===== config.mk =====
export PLATFORM = ihp-sg13g2
export DESIGN_NAME = ft_tmr_voter_mon
export DESIGN_NICKNAME = d
export VERILOG_FILES = /design/src/rtl/ft_tmr_voter_mon.sv
export SDC_FILE = /design/constraint.sdc
export NUM_CORES = 1
export LEC_CHECK = 0
export BUFFER_PORTS_ARGS = -buffer_cell sg13g2_buf_2
export CORE_UTILIZATION = 49
export CTS_CLUSTER_SIZE = 4
export DETAILED_ROUTE_END_ITERATION = 10
export PLACE_DENSITY_LB_ADDON = 0.3
export REMOVE_ABC_BUFFERS = 1
export SYNTH_ARGS = -nofsm -noshare
export SYNTH_HDL_FRONTEND = slang
export SYNTH_SLANG_ARGS = --single-unit

===== constraint.sdc =====
create_clock -name clk -period 1.74 [get_ports clk]
set_clock_uncertainty 0.05 [all_clocks]
set_input_delay 0.174 -clock clk [delete_from_list [all_inputs] [get_ports clk]]
set_output_delay 0.174 -clock clk [all_outputs]
set_load 0.02 [all_outputs]

===== src/rtl/ft_tmr_voter_mon.sv =====
// TMR voter with per-replica fault monitoring: votes three WIDTH-bit replicas,
// tracks mismatch runs, and degrades TMR -> DEGRADED -> FATAL as replicas fail.

module ft_tmr_vote_lane #(
  parameter int WIDTH = 8
) (
  input  logic [3*WIDTH-1:0] data,
  input  logic               degr,
  input  logic [1:0]         sel,
  output logic [WIDTH-1:0]   v
);
  logic [WIDTH-1:0] a, b, c, pick;

  assign a = data[0*WIDTH +: WIDTH];
  assign b = data[1*WIDTH +: WIDTH];
  assign c = data[2*WIDTH +: WIDTH];
  assign pick = (sel == 2'd1) ? b : (sel == 2'd2) ? c : a;
  assign v = degr ? pick : ((a & b) | (a & c) | (b & c));
endmodule

module ft_tmr_voter_mon #(
  parameter int WIDTH       = 8,
  parameter int VOTE_SET    = 1,
  parameter int PERM_THRESH = 4,
  parameter int CNT_W       = 8,
  parameter int OUT_REG     = 0
) (
  input  logic                 clk,
  input  logic                 rst,
  input  logic                 en_i,
  input  logic                 clear_i,
  input  logic [3*WIDTH-1:0]   data_i,
  output logic [3*WIDTH-1:0]   data_o,
  output logic                 err_o,
  output logic [2:0]           err_rep_o,
  output logic [2:0]           fail_o,
  output logic [CNT_W-1:0]     err_cnt_o,
  output logic [1:0]           state_o,
  output logic                 fatal_o
);
  localparam int NV = (VOTE_SET == 2) ? 3 : 1;
  localparam logic [CNT_W:0] THR = (CNT_W+1)'(PERM_THRESH);

  typedef enum logic [1:0] {ST_TMR = 2'b00, ST_DEG = 2'b01, ST_FATAL = 2'b10} state_t;

  state_t                    state;
  logic [2:0][WIDTH-1:0]     rep;
  logic [NV-1:0][WIDTH-1:0]  vote;
  logic [3*WIDTH-1:0]        voted;
  logic [2:0]                fail, err_rep, fail_set, fail_nxt;
  logic [2:0][CNT_W-1:0]     run;
  logic [CNT_W-1:0]          err_cnt;
  logic [1:0]                sel, nfail_nxt;
  logic                      degr, pair_mis;

  assign rep  = data_i;
  assign degr = (state != ST_TMR);

  // Once degraded, the voted copy is the lowest-index replica still trusted.
  always_comb begin
    sel = 2'd0;
    if (fail[0]) sel = fail[1] ? (fail[2] ? 2'd0 : 2'd2) : 2'd1;
  end

  always_comb begin
    pair_mis = 1'b0;
    case (fail)
      3'b001:  pair_mis = (rep[1] != rep[2]);
      3'b010:  pair_mis = (rep[0] != rep[2]);
      3'b100:  pair_mis = (rep[0] != rep[1]);
      default: pair_mis = 1'b0;
    endcase
  end

  generate
    if (VOTE_SET == 0) begin : g_bypass
      assign vote[0] = rep[0];
      assign voted   = {3{rep[0]}};
      assign err_rep = '0;
    end else begin : g_vote
      for (genvar g = 0; g < NV; g++) begin : g_lane
        ft_tmr_vote_lane #(.WIDTH(WIDTH)) u_lane (
          .data(data_i), .degr(degr), .sel(sel), .v(vote[g])
        );
      end
      if (NV == 3) begin : g_tri
        assign voted = vote;
      end else begin : g_single
        assign voted = {3{vote[0]}};
      end
      // With one replica out, a disagreement between the survivors cannot be
      // resolved, so it is charged to both of them.
      always_comb begin
        err_rep = '0;
        if (degr) err_rep = ~fail & {3{pair_mis}};
        else for (int k = 0; k < 3; k++) err_rep[k] = |(rep[k] ^ vote[0]);
      end
    end

    if (OUT_REG != 0) begin : g_oreg
      always_ff @(posedge clk or posedge rst) begin
        if (rst) data_o <= '0;
        else     data_o <= voted;
      end
    end else begin : g_ocomb
      assign data_o = voted;
    end
  endgenerate

  assign err_o     = |err_rep;
  assign err_rep_o = err_rep;

  always_comb begin
    for (int k = 0; k < 3; k++)
      fail_set[k] = en_i & ~fail[k] & err_rep[k] & (({1'b0, run[k]} + 1'b1) >= THR);
  end
  assign fail_nxt  = fail | fail_set;
  assign nfail_nxt = {1'b0, fail_nxt[0]} + {1'b0, fail_nxt[1]} + {1'b0, fail_nxt[2]};

  always_ff @(posedge clk or posedge rst) begin
    if (rst) begin
      state   <= ST_TMR;
      fail    <= '0;
      run     <= '0;
      err_cnt <= '0;
    end else if (clear_i) begin
      state   <= ST_TMR;
      fail    <= '0;
      run     <= '0;
      err_cnt <= '0;
    end else if (en_i) begin
      if (err_o && !(&err_cnt)) err_cnt <= err_cnt + 1'b1;
      for (int k = 0; k < 3; k++) begin
        if (fail[k] || !err_rep[k]) run[k] <= '0;
        else if (!(&run[k]))        run[k] <= run[k] + 1'b1;
      end
      fail <= fail_nxt;
      case (state)
        ST_TMR: begin
          if (nfail_nxt >= 2'd2)      state <= ST_FATAL;
          else if (nfail_nxt == 2'd1) state <= ST_DEG;
        end
        ST_DEG:   if (nfail_nxt >= 2'd2) state <= ST_FATAL;
        ST_FATAL: state <= ST_FATAL;
        default:  state <= ST_TMR;
      endcase
    end
  end

  assign fail_o    = fail;
  assign err_cnt_o = err_cnt;
  assign state_o   = state;
  assign fatal_o   = (state == ST_FATAL);
endmodule

=== Word level (Yosys, flattened, before mapping) ===
Index checks and enable logic that the tools add are counted.

* $add $sub $neg: 9
* Order comparisons: 4
* Equal/unequal tests: 16
* Muxes and demuxes: 27
* Bitwise operators: 23
* Reduce and logical (&&, ||, !) cells: 25

{| class="wikitable"
|+ Operators with widths
! kind !! count
|-
| 8-bit 2-to-1 mux || 12
|-
| 24-bit 2-to-1 mux || 2
|-
| 8-bit by 1-bit adder with 8-bit output (second input constant) || 4
|-
| 8-bit AND reduction || 4
|-
| 8-bit by 1-bit adder with 9-bit output (second input constant) || 3
|-
| 9-bit by 3-bit greater-or-equal comparator with 1-bit output (second input constant) || 3
|-
| 8-bit AND || 3
|-
| 8-bit != test || 3
|-
| 8-bit OR reduction || 3
|-
| 8-bit bitwise XOR || 3
|-
| 2-bit 2-to-1 mux || 8
|-
| 8-bit OR || 2
|-
| 3-bit != test (second input constant) || 4
|-
| 1-bit AND || 9
|-
| 3-bit 2-to-1 mux || 3
|-
| 2-bit AND reduction || 4
|-
| 2-bit by 1-bit equality test with 1-bit output (second input constant) || 3
|-
| 2-bit one-hot mux with 3 select lines || 1
|-
| 2-bit nonzero test || 3
|-
| 2-bit equality test (second input constant) || 2
|-
| 1-bit logical NOT || 4
|-
| 4-bit != test (second input constant) || 1
|-
| 3-bit AND || 1
|-
| 3-bit by 1-bit equality test with 1-bit output (second input constant) || 1
|-
| 14 further kinds || 18
|}

* Flip-flop bits (word level): 37
* Bits of input ports: 28
* Output and inout port bits: 42

=== Depth between registers and ports, before layout ===
Gate-level depths: netlist (run 1).

* Depth in word-level cells: 21
* Depth in mapped cells: 14
* Depth with buffers taken out: 9

=== Hierarchy ===
From an unflattened synthesis (run 1), not the netlist that was laid out.

* Cell total of the unflattened synthesis: 469
* Area total of the unflattened synthesis: 6,394.9 µm²

{| class="wikitable"
|+ Modules (own cells, without submodules)
! module !! times used !! cells an instance !! area each (µm²) !! seq. area each (µm²)
|-
| ft_tmr_voter_mon || 1 || 415 || 5,615.0 || 1,812.6
|-
| ft_tmr_vote_lane || 1 || 54 || 779.9 || 0.0
|}

=== Worst setup path before layout (run 1) ===
No wires, ideal clock.

* Kind: register -> register
* Start: reg fail[1] (netlist: fail_o[1])
* End: reg err_cnt[3] (netlist: err_cnt_o[3])
* Setup time: 122 ps
* Data arrival time: 1,850 ps
* Slack: -282 ps
* Stages on the path, launching flop included: 14
* Buffers on the path: 4
* Period minus slack after synthesis: 2,022 ps
* Cells stage by stage: dfrbpq_1 > buf_16 > nand3b_1 > buf_2 > nor2_2 > buf_4 > a221oi_1 > or4_1 > nor4_1 > a221oi_1 > or3_1 > buf_8 > nand4_1 > mux2_1

* Word-level cells in the longest chain between the ends: 13

{| class="wikitable"
|+ Ends and longest elaborated chain
! what !! line !! RTL
|-
| start: declaration || 50 || <nowiki>logic [2:0] fail, err_rep, fail_set, fail_nxt;</nowiki>
|-
| start signal: assignment || 137 || <nowiki>fail <= fail_nxt;</nowiki>
|-
| 2-bit 2-to-1 mux (2 in a row) || 62 || <nowiki>if (fail[0]) sel = fail[1] ? (fail[2] ? 2'd0 : 2'd2) : 2'd1;</nowiki>
|-
| 2-bit equality test || 17 || <nowiki>assign pick = (sel == 2'd1) ? b : (sel == 2'd2) ? c : a;</nowiki>
|-
| 8-bit 2-to-1 mux (2 in a row) || 17 ||
|-
| 8-bit 2-to-1 mux || 18 || <nowiki>assign v = degr ? pick : ((a & b) | (a & c) | (b & c));</nowiki>
|-
| 8-bit bitwise XOR || 96 || <nowiki>else for (int k = 0; k < 3; k++) err_rep[k] = |(rep[k] ^ vote[0]);</nowiki>
|-
| 8-bit OR reduction || 96 ||
|-
| 3-bit 2-to-1 mux * || 95 || <nowiki>if (degr) err_rep = ~fail & {3{pair_mis}};</nowiki>
|-
| named net err_rep_o[2] || 35 || <nowiki>output logic [2:0] err_rep_o,</nowiki>
|-
| 3-bit OR reduction * || 110 || <nowiki>assign err_o = |err_rep;</nowiki>
|-
| named net err_o || 34 || <nowiki>output logic err_o,</nowiki>
|-
| 1-bit logical AND * || 132 || <nowiki>if (err_o && !(&err_cnt)) err_cnt <= err_cnt + 1'b1;</nowiki>
|-
| 2-bit nonzero test (no line) * || -- ||
|-
| 2-bit AND reduction (no line) * || -- ||
|-
| end signal: assignment || 132 ||
|-
| end: declaration || 52 || <nowiki>logic [CNT_W-1:0] err_cnt;</nowiki>
|}

The timed path passes the listed nets; every way through them passes the cells marked *.
A chain may end at the register's enable or synchronous reset.

=== Worst setup path in the final report (run 1) ===
* Start: reg fail[0] (netlist: fail_o[0])
* End: out err_o

* Word-level cells in the longest chain between the ends: 9

{| class="wikitable"
|+ Ends and longest elaborated chain
! what !! line
|-
| 2-bit 2-to-1 mux || 62
|-
| 2-bit equality test || 17
|-
| 8-bit 2-to-1 mux (2 in a row) || 17
|-
| 8-bit 2-to-1 mux || 18
|-
| 8-bit bitwise XOR || 96
|-
| 8-bit OR reduction || 96
|-
| 3-bit 2-to-1 mux * || 95
|-
| 3-bit OR reduction * || 110
|-
| end: declaration || 34
|}

Mark *: on every way between the ends. The rest lies on a longest branch, timed or not.

==> flow_metrics.env, run 1 <==
export IMPL_hold_path_class="in2reg"
export IMPL_dr_pass1_iters=5
export IMPL_grt_max_degree=9
export IMPL_worstMarginPinSlew_ns=0.2676
export IMPL_rows=31
export IMPL_synthTopCellsByArea="dfrbpq_1 25%, a21oi_1 7.0%, o21ai_1 5.7%, nor2_1 4.8%, nand3_1 4.5%"
export IMPL_violations="setup timing"
export IMPL_status="finished, violations left"
export IMPL_via_per_inst=6.284
export IMPL_yosysWarningCount=1
export IMPL_clkLatencyLatePin_ns=0.23
export IMPL_r2r_start="fail_o[1]$_DFFE_PP0P_"
export IMPL_io_buffer_count=69
export IMPL_taps=0
export IMPL_grt_pass1_vias=4794
export IMPL_start_util=0.5114
export IMPL_die_w_um=156.9
export IMPL_critPathTopFamily="simple AND/OR/NAND/NOR gates"
export IMPL_clock_sinks=37
export IMPL_cts_tree="built"
export IMPL_wl_um=18840
export IMPL_ant_nets=0
export IMPL_path_cells="buf_2 > nor2b_2 > a21o_1 > a221oi_1 > or4_1 > nor4_2 > a221oi_1 > or3_1 > buf_2 > buf_8"
export IMPL_syn_area_um2=7278
export IMPL_end_kind="primary output"
export IMPL_drt_iter0_drc=458
export IMPL_vias=5015
export IMPL_synth_top_cell_area_share=0.2491
export IMPL_startpoint_type="flip-flop"
export IMPL_drive_above_1_share=0.2193
export IMPL_wl_per_cell_um=23.61
export IMPL_core_area_um2=14230
export IMPL_clockBufferDepth=2
export IMPL_finalSetupTns_ns=-5.961
export IMPL_r2r_slack_ns=-0.28
export IMPL_grt_pass1_wl_um=29990
export IMPL_syn_area_per_cell_um2=12.46
export IMPL_synth_flop_cell="dfrbpq_1"
export IMPL_maxSlewViolCount=0
export IMPL_grt_ovfl_total=0
export IMPL_cp_buffers_inverters=3
export IMPL_track_usage=0.1040
export IMPL_dieArea_um2=24610
export IMPL_p_per_area_nw_per_um2=343.5
export IMPL_post_route_min_period_ns=2.064
export IMPL_h_tree_depth=3
export IMPL_cp_depth=10
export IMPL_crit_start="fail_o[0]$_DFFE_PP0P_"
export IMPL_wl_metal2_um=9448
export IMPL_timing_rr_end="err_cnt_o[3]$_DFFE_PP0P_"
export IMPL_crit_slowest_cell="or4_1"
export IMPL_worstSetupPathType="reg2out"
export IMPL_synth_area_leader_cell="dfrbpq_1"
export IMPL_max_freq_mhz=484.4
export IMPL_drv_cap=0
export IMPL_cp_max_fo=6
export IMPL_ff2ff_path_depth=12
export IMPL_cpPeakStageDelay_ns=0.24
export IMPL_synthCells=584
export IMPL_relSlewSlack=0.8933
export IMPL_metal4WireLength_um=1450
export IMPL_drc=0
export IMPL_finalHoldViolations=0
export IMPL_path_clk_slew_ns=0.04
export IMPL_p_leak_nw=373.6
export IMPL_ir_drop_v=0.005599
export IMPL_root_buffer="buf_4"
export IMPL_insertedDiodeCount=0
export IMPL_syn2layout_area_growth_pct=25.93
export IMPL_fin_nets=825
export IMPL_die_height_um=156.9
export IMPL_fin_crit_sh=1.186
export IMPL_ys_seq_area_frac=0.2491
export IMPL_worst_slack_ns=-0.3244
export IMPL_numCtsBuffers=9
export IMPL_place_congestion=0.4997
export IMPL_arrival_ns=1.84
export IMPL_rsz0062_at_grt="true"
export IMPL_pre_cts_ws_ns=-0.3310
export IMPL_ys_types=39
export IMPL_fanout_violations=0
export IMPL_dr_wl_metal3_um=7922
export IMPL_finalSetupViolations=39
export IMPL_cp_endpoint="err_o"
export IMPL_synth_seq_cells=37
export IMPL_io_pins=70
export IMPL_antenna_found_initial=0
export IMPL_dpl_hpwl_um=15140
export IMPL_cp_required_ns=1.52
worst min-delay path by stage:
stage / start / slack (ns) / cells after the start / to
2_1_floorplan: clear_i / 0.17 / 1 / err_cnt_o[0]$_DFFE_PP0P_
3_3_place_gp: run[17]$_DFFE_PP0P_ / 0.23 / 2 / run[17]$_DFFE_PP0P_
3_5_place_dp: run[17]$_DFFE_PP0P_ / 0.23 / 2 / run[17]$_DFFE_PP0P_
4_1_cts: clear_i / 0.05 / 2 / err_cnt_o[7]$_DFFE_PP0P_
5_1_grt: clear_i / 0.03 / 2 / err_cnt_o[7]$_DFFE_PP0P_
6_report: clear_i / 0.06 / 2 / err_cnt_o[7]$_DFFE_PP0P_
metrics by stage:
step | std cells | utilization | hold slack, ns | power (mW) | instance area [um^2]
2_1_floorplan | 507 | - | 0.1739 | 1.948 | 6396
3_5_place_dp | 763 | 0.6027 | 0.2319 | 2.589 | 8577
3_3_place_gp | 763 | 0.6027 | 0.2256 | 2.551 | 8577
6_report | 798 | 0.6440 | 0.05777 | 3.148 | 9165
5_1_grt | 798 | 0.6440 | 0.03230 | 3.321 | 9165
4_1_cts | 794 | 0.6392 | 0.04931 | 3.123 | 9096
cell type report:
cell class / count / area [um^2]
repair buffers: 279 / 2478
clock inverters: 3 / 16.33
inverters: 36 / 203.2
clock buffers: 9 / 130.6
fillers: 754 / 5066
multi-input cells: 434 / 4514
flip-flops and latches: 37 / 1822
power by group:
part	internal (mW)	switching (mW)
clock	0.195	0.203
sequential	1.24	0.0371
combinational	0.664	0.811
Yosys cell counts (2+ instances only):
cell type / n
nor2_2: 2
o21ai_1: 46
buf_16: 3
xor2_1: 5
or2_1: 8
nor2_1: 48
xnor2_1: 2
buf_1: 44
and4_1: 2
buf_2: 10
a21oi_2: 4
mux2_1: 17
a221oi_1: 15
nor3_1: 15
nand2_1: 23
inv_1: 35
nand2b_1: 14
nand4_1: 20
a22oi_1: 22
nor2b_2: 2
nand3_1: 36
buf_8: 5
buf_4: 14
or4_1: 4
nor2b_1: 25
a21oi_1: 56
or3_1: 5
a21o_1: 19
nor4_1: 10
dfrbpq_1: 37
and2_1: 22
and3_1: 4
nand3b_1: 4
registers in the layout, indices dropped and copies added, names as in the netlist:
register   count
err_cnt_o      8
fail_o         3
run           24
state_o        2
placed cells by master, fill, tap and decap left out, types with 3 or more instances in the layout:
cell type and n:
nor2_2 8, a21o_1 19, or2_1 8, or4_1 4, nand3b_1 4, nor3_1 12, nor2b_2 3, xor2_1 5
nor3_2 3, a221oi_1 15, or3_1 5, buf_2 101, nand4_1 20, nor2b_1 24, nand3_1 36, nand2b_1 13
buf_4 17, a21oi_2 15, buf_1 157, o21ai_1 46, nand2_1 22, nor4_1 9, a22oi_1 22, inv_1 37
dfrbpq_1 32, buf_8 13, nor2_1 42, a21oi_1 45, mux2_1 17, and2_1 21, dfrbpq_2 5, and3_1 4
kinds of logic after synthesis:
logic type	count (synthesis)	share of synthesized area
AO/OA/AOI/OAI	162	0.2310
buffers and inverters	113	0.1484
multiplexers	17	0.04239
AND/OR/NAND/NOR	248	0.3152
XOR/XNOR	7	0.01396
flip-flops	37	0.2491
worst register-to-register path, delay by kind of cell (launching register included):
kind	cells	stage delay (ns)
AOI/OAI and AO/OA	3	0.47
buffers and inverters	3	0.29
DFF	1	0.22
muxes	1	0.17
and+or+nand+nor	5	0.72
routing by layer:
| metal | up-vias | share of wire | track usage |
|---|---|---|---|
| Metal1 | 2491 | - | - |
| Metal2 | 2263 | 0.50 | 0.2702 |
| Metal3 | 259 | 0.42 | 0.1534 |
| Metal4 | 2 | 0.077 | 0.005935 |
| Metal5 | - | 0.0010 | 0 |
repair_timing:
action | CTS | global route
pin swaps | 31 | 19
resized for setup | 43 | 15
setup buffers | 25 | 7
endpoints found under the setup margin | 41 | 50
hold buffers | 0 | 0
gates cloned | 0 | 0
Power figures use the tool's default switching activity.
==> run 2: changes to the inputs <==
--- a/config.mk
+++ b/config.mk
@@ -10,6 +10,7 @@
 export CTS_CLUSTER_SIZE = 4
 export DETAILED_ROUTE_END_ITERATION = 10
 export PLACE_DENSITY_LB_ADDON = 0.3
+export RECOVER_POWER = 50
 export REMOVE_ABC_BUFFERS = 1
 export SYNTH_ARGS = -nofsm -noshare
 export SYNTH_HDL_FRONTEND = slang
==> run 2 against run 1 <==
  * The flow still finishes with violations (setup timing)
  * Register-to-register slack hardly changed
  * Sequential power hardly changed
  * Clock power hardly changed
  * Global-route usage stayed put
  * Critical path type unchanged
  * Combinational power hardly changed
  * Sequential cell count stayed put
  * Critical path depth stayed put
==> flow_metrics.env, run 2 (synthesized netlist as in run 1, its figures left out) <==
export IMPL_rsz0062_at_grt="true"
export IMPL_timing_rr_end="err_cnt_o[3]$_DFFE_PP0P_"
export IMPL_finalSetupTns_ns=-5.950
export IMPL_core_area_um2=14230
export IMPL_dr_pass1_iters=5
export IMPL_p_per_area_nw_per_um2=343.6
export IMPL_vias=5005
export IMPL_wl_per_cell_um=23.62
export IMPL_dp_cells=763
export IMPL_whs_path_depth=2
export IMPL_violations="setup timing"
export IMPL_syn2layout_area_growth_pct=25.90
export IMPL_path_clk_slew_ns=0.04
export IMPL_dpl_cell_area_um2=8577
export IMPL_ir_drop_v=0.005599
export IMPL_worstMarginPinSlew_ns=0.2668
export IMPL_insertedDiodeCount=0
export IMPL_regMostFlops="run"
export IMPL_clock_sinks=37
export IMPL_startpoint_type="flip-flop"
export IMPL_taps=0
export IMPL_pre_cts_ws_ns=-0.3310
export IMPL_wl_metal2_um=9459
export IMPL_drt_iter0_drc=466
export IMPL_cts_tree="built"
export IMPL_maxSlewViolCount=0
export IMPL_end_kind="primary output"
export IMPL_status="finished, violations left"
export IMPL_ff2ff_path_depth=12
export IMPL_p_leak_nw=373.9
export IMPL_die_height_um=156.9
export IMPL_fin_cells=798
export IMPL_r2r_slack_ns=-0.28
export IMPL_finalSetupViolations=39
export IMPL_cp_max_fo=6
export IMPL_dpl_hpwl_um=15140
export IMPL_io_buffer_count=69
export IMPL_io_pins=70
export IMPL_grt_pass1_wl_um=29990
export IMPL_antenna_found_initial=0
export IMPL_dr_wl_metal3_um=7928
export IMPL_grt_pass1_vias=4794
export IMPL_drive_above_1_share=0.2180
export IMPL_regArea_um2=1822
export IMPL_hold_path_class="in2reg"
export IMPL_fin_nets=825
export IMPL_stdcell_area_um2=9163
export IMPL_die_w_um=156.9
export IMPL_r2r_start="fail_o[1]$_DFFE_PP0P_"
export IMPL_hold_buffers=0
export IMPL_start_util=0.5114
export IMPL_relSlewSlack=0.8936
export IMPL_rows=31
export IMPL_finalHoldViolations=0
export IMPL_max_freq_mhz=484.5
export IMPL_drv_cap=0
export IMPL_worst_slack_ns=-0.3241
export IMPL_clkLatencyLatePin_ns=0.23
export IMPL_dieArea_um2=24610
export IMPL_metal4WireLength_um=1439
export IMPL_worstSetupPathType="reg2out"
export IMPL_largest_register_ffs=24
export IMPL_layout_commonest_cell="buf_1"
export IMPL_post_route_min_period_ns=2.064
export IMPL_power_total_mw=3.149
export IMPL_clockBufferDepth=2
export IMPL_numCtsBuffers=9
export IMPL_fin_crit_sh=1.186
export IMPL_hold_path_startpoint="clear_i"
export IMPL_via_per_inst=6.272
export IMPL_track_usage=0.1040
export IMPL_multi_input_area_um2=4514
export IMPL_grt_ovfl_total=0
export IMPL_arrival_ns=1.84
export IMPL_final_util=0.6439
export IMPL_drc=0
export IMPL_wl_um=18850
export IMPL_min_to="err_cnt_o[7]$_DFFE_PP0P_"
export IMPL_h_tree_depth=3
export IMPL_grt_max_degree=9
export IMPL_ant_nets=0
export IMPL_root_buffer="buf_4"
export IMPL_fillCellCount=753
export IMPL_place_congestion=0.4997
export IMPL_fanout_violations=0
export IMPL_whs_ns=0.05617
export IMPL_final_cell_mix="158 x buf_1, 100 x buf_2, 46 x o21ai_1, 45 x a21oi_1, 42 x nor2_1"
export IMPL_cp_required_ns=1.52
==> run 2: cell count changes in the layout (fill, tap and decap cells not counted) <==
cell	before	now
buf_1	157	158
buf_2	101	100
==> run 2: worst max-delay path by stage <==
stage               slack, ns                   start  depth (start not counted)                        to
global route            -0.45   fail_o[2]$_DFFE_PP0P_                         10                     err_o
floorplan               -1.01  state_o[0]$_DFFE_PP0P_                          9  err_cnt_o[3]$_DFFE_PP0P_
CTS                     -0.27   fail_o[1]$_DFFE_PP0P_                         11                     err_o
global placement        -0.22   fail_o[0]$_DFFE_PP0P_                         12  err_cnt_o[5]$_DFFE_PP0P_
detailed placement      -0.33   fail_o[1]$_DFFE_PP0P_                         11  err_cnt_o[3]$_DFFE_PP0P_
finish                  -0.32   fail_o[0]$_DFFE_PP0P_                         10                     err_o
==> run 2: layout make-up <==
class                      instances  area share
clock inverter                     3    0.001782
inverter                          36     0.02218
sequential                        37      0.1988
multi-input combinational        434      0.4927
timing repair buffer             279      0.2703
clock buffer                       9     0.01426
==> run 2: report_power, final <==
group / internal (mW) / switching, mW
combinational: 0.664 / 0.810
clock: 0.195 / 0.204
sequential: 1.24 / 0.0371
==> run 2: worst max-delay path: stages, from the launching register on <==
cell and delay, ns:
dfrbpq_2 0.23, buf_2 0.10, nor2b_2 0.20, a21o_1 0.16, a221oi_1 0.04, or4_1 0.24
nor4_2 0.15, a221oi_1 0.15, or3_1 0.19, buf_2 0.09, buf_8 0.08
==> run 2: timing repair <==
item	CTS	global route
setup buffers	25	7
gates resized for setup	43	15
endpoints found under the hold margin	0	0
pin swaps	31	19
endpoints found under the setup margin	41	50
==> run 2: routing by layer <==
metal | up-vias | global-route usage | share of wire
Metal1 | 2491 | - | -
Metal2 | 2256 | 0.2702 | 0.50
Metal3 | 256 | 0.1534 | 0.42
Metal4 | 2 | 0.005935 | 0.076
Metal5 | - | 0 | 0.0010
==> run 3: changes to the inputs <==
--- a/config.mk
+++ b/config.mk
@@ -6,6 +6,7 @@
 export NUM_CORES = 1
 export LEC_CHECK = 0
 export BUFFER_PORTS_ARGS = -buffer_cell sg13g2_buf_2
+export CAP_MARGIN = 40
 export CORE_UTILIZATION = 49
 export CTS_CLUSTER_SIZE = 4
 export DETAILED_ROUTE_END_ITERATION = 10
==> constraint.sdc (replaced) <==
create_clock -name clk -period 2.31 [get_ports clk]
set_clock_uncertainty 0.05 [all_clocks]
set_input_delay 0.231 -clock clk [delete_from_list [all_inputs] [get_ports clk]]
set_output_delay 0.231 -clock clk [all_outputs]
set_load 0.02 [all_outputs]
==> run 3 against run 2 <==
  * The run now ends clean
  * Routed wire length decreased by 12%
  * First-iteration DRC count decreased by 23%
  * Combinational power decreased by 42%
  * Sequential share of layout area increased by 3.4 points
  * Cell count decreased by 17%
  * Core utilization decreased by 9.7 points
  * Die area unchanged
  * Clock power decreased by 26%
  * Total power decreased by 33%
==> flow_metrics.env, run 3 (synthesized netlist as in run 1, its figures left out) <==
export IMPL_power_total_mw=2.114
export IMPL_largest_register_ffs=24
export IMPL_die_height_um=156.9
export IMPL_maxSlewViolCount=0
export IMPL_post_route_min_period_ns=2.186
export IMPL_max_freq_mhz=457.4
export IMPL_antenna_found_initial=0
export IMPL_finalSetupTns_ns=0
export IMPL_cp_max_fo=8
export IMPL_finalHoldViolations=0
export IMPL_wl_um=16500
export IMPL_metal4WireLength_um=1120
export IMPL_place_congestion=0.4795
export IMPL_hold_path_class="in2reg"
export IMPL_fillCellCount=838
export IMPL_arrival_ns=1.91
export IMPL_cts_tree="built"
export IMPL_final_util=0.5469
export IMPL_path_cells="nor2_2 > buf_2 > buf_2 > nor3_1 > or4_1 > a22oi_1 > and4_1 > a21oi_2 > or3_1 > buf_2"
export IMPL_track_usage=0.09013
export IMPL_drv_cap=0
export IMPL_vias=4393
export IMPL_cp_required_ns=2.03
export IMPL_grt_ovfl_total=0
export IMPL_drt_iter0_drc=358
export IMPL_startpoint_type="flip-flop"
export IMPL_start_util=0.5114
export IMPL_path_clk_slew_ns=0.04
export IMPL_wl_metal2_um=8093
export IMPL_worstSetupPathType="reg2out"
export IMPL_syn2layout_area_growth_pct=6.931
export IMPL_grt_pass1_vias=4210
export IMPL_worstMarginPinSlew_ns=0.2358
export IMPL_via_per_inst=6.596
export IMPL_ant_nets=0
export IMPL_io_pins=70
export IMPL_numCtsBuffers=9
export IMPL_ir_drop_v=0.004399
export IMPL_p_per_area_nw_per_um2=271.6
export IMPL_layout_commonest_cell="buf_1"
export IMPL_fin_nets=693
export IMPL_finalSetupViolations=0
export IMPL_crit_slowest_cell="and4_1"
export IMPL_fin_crit_sh=0.9465
export IMPL_status="complete, no violations"
export IMPL_io_buffer_count=69
export IMPL_h_tree_depth=3
export IMPL_rows=31
export IMPL_insertedDiodeCount=0
export IMPL_final_cell_mix="82 x buf_1, 63 x buf_2, 56 x a21oi_1, 46 x nor2_1, 46 x o21ai_1"
export IMPL_dieArea_um2=24610
export IMPL_clock_sinks=37
export IMPL_dr_wl_metal3_um=7274
export IMPL_end_kind="primary output"
export IMPL_wl_per_cell_um=24.77
export IMPL_whs_ns=0.2041
export IMPL_dpl_hpwl_um=13310
export IMPL_relSlewSlack=0.9060
export IMPL_grt_max_degree=9
export IMPL_drc=0
export IMPL_grt_pass1_wl_um=26190
export IMPL_cpMostUsedCell="buf_2"
export IMPL_p_leak_nw=436.7
export IMPL_cpPeakStageDelay_ns=0.25
export IMPL_clockBufferDepth=2
export IMPL_taps=0
export IMPL_fanout_violations=0
export IMPL_hold_buffers=0
export IMPL_core_area_um2=14230
export IMPL_root_buffer="buf_4"
export IMPL_clkLatencyLatePin_ns=0.23
export IMPL_drive_above_1_share=0.1381
export IMPL_die_w_um=156.9
export IMPL_regMostFlops="run"
export IMPL_dr_pass1_iters=5
[run 3: cell types whose count changed in the layout (fill, tap and decap cells not counted), sizes merged]
cell	change
buf	-132
[run 3: cell type report]
| class | count | area (um^2) | area share |
|---|---|---|---|
| multi-input cells | 434 | 4409 | 0.5666 |
| flip-flops and latches | 37 | 1814 | 0.2332 |
| clock inverters | 3 | 16.33 | 0.002098 |
| inverters | 36 | 197.8 | 0.02541 |
| clock buffers | 9 | 130.6 | 0.01679 |
| repair buffers | 147 | 1214 | 0.1560 |
[run 3: worst max-delay path: cells and delay by family (launching register included)]
family | cells | cell delay [ns]
flops | 1 | 0.24
simple gates | 5 | 0.82
buf+inv | 3 | 0.42
compound gates | 2 | 0.19
[run 3: stage by stage]
| stage | cell area, um^2 | cells | setup WS, ns |
|---|---|---|---|
| 4_1_cts | 7679 | 655 | 0.02292 |
| 3_5_place_dp | 7532 | 643 | 0.1043 |
| 2_1_floorplan | 6396 | 507 | -0.4415 |
| 3_3_place_gp | 7532 | 643 | 0.1554 |
| 5_1_grt | 7782 | 666 | -0.01778 |
| 6_report | 7782 | 666 | 0.1236 |
[run 3: routing by layer]
| metal | vias up | track usage | part of all wire |
|---|---|---|---|
| Metal1 | 2224 | - | - |
| Metal2 | 1954 | 0.2242 | 0.49 |
| Metal3 | 208 | 0.1417 | 0.44 |
| Metal4 | 7 | 0.003895 | 0.068 |
| Metal5 | - | 0 | 0.00067 |
[run 3: power by group]
| part | internal, mW | switching (mW) |
|---|---|---|
| sequential | 0.931 | 0.0299 |
| clock | 0.146 | 0.147 |
| combinational | 0.329 | 0.530 |
| total | 1.41 | 0.707 |
[run 3: final timing paths]
| check | start | to | slack, ns | cells past startpoint |
|---|---|---|---|---|
| setup / recovery | state_o[1]$_DFFE_PP0P_ | err_o | 0.12 | 10 |
| hold / removal | clear_i | run[5]$_DFFE_PP0P_ | 0.20 | 4 |
| setup reg to reg | state_o[1]$_DFFE_PP0P_ | run[13]$_DFFE_PP0P_ | 0.17 | 12 |
| hold reg to reg | run[17]$_DFFE_PP0P_ | run[17]$_DFFE_PP0P_ | 0.24 | 2 |
| max in group asynchronous | rst | run[16]$_DFFE_PP0P_ | 1.46 | 4 |
| min in group asynchronous | rst | err_cnt_o[2]$_DFFE_PP0P_ | 0.21 | 2 |
[run 3: repair_timing]
action	CTS	global route
gates resized for setup	0	10
setup endpoints to repair	0	13
setup buffers	0	11
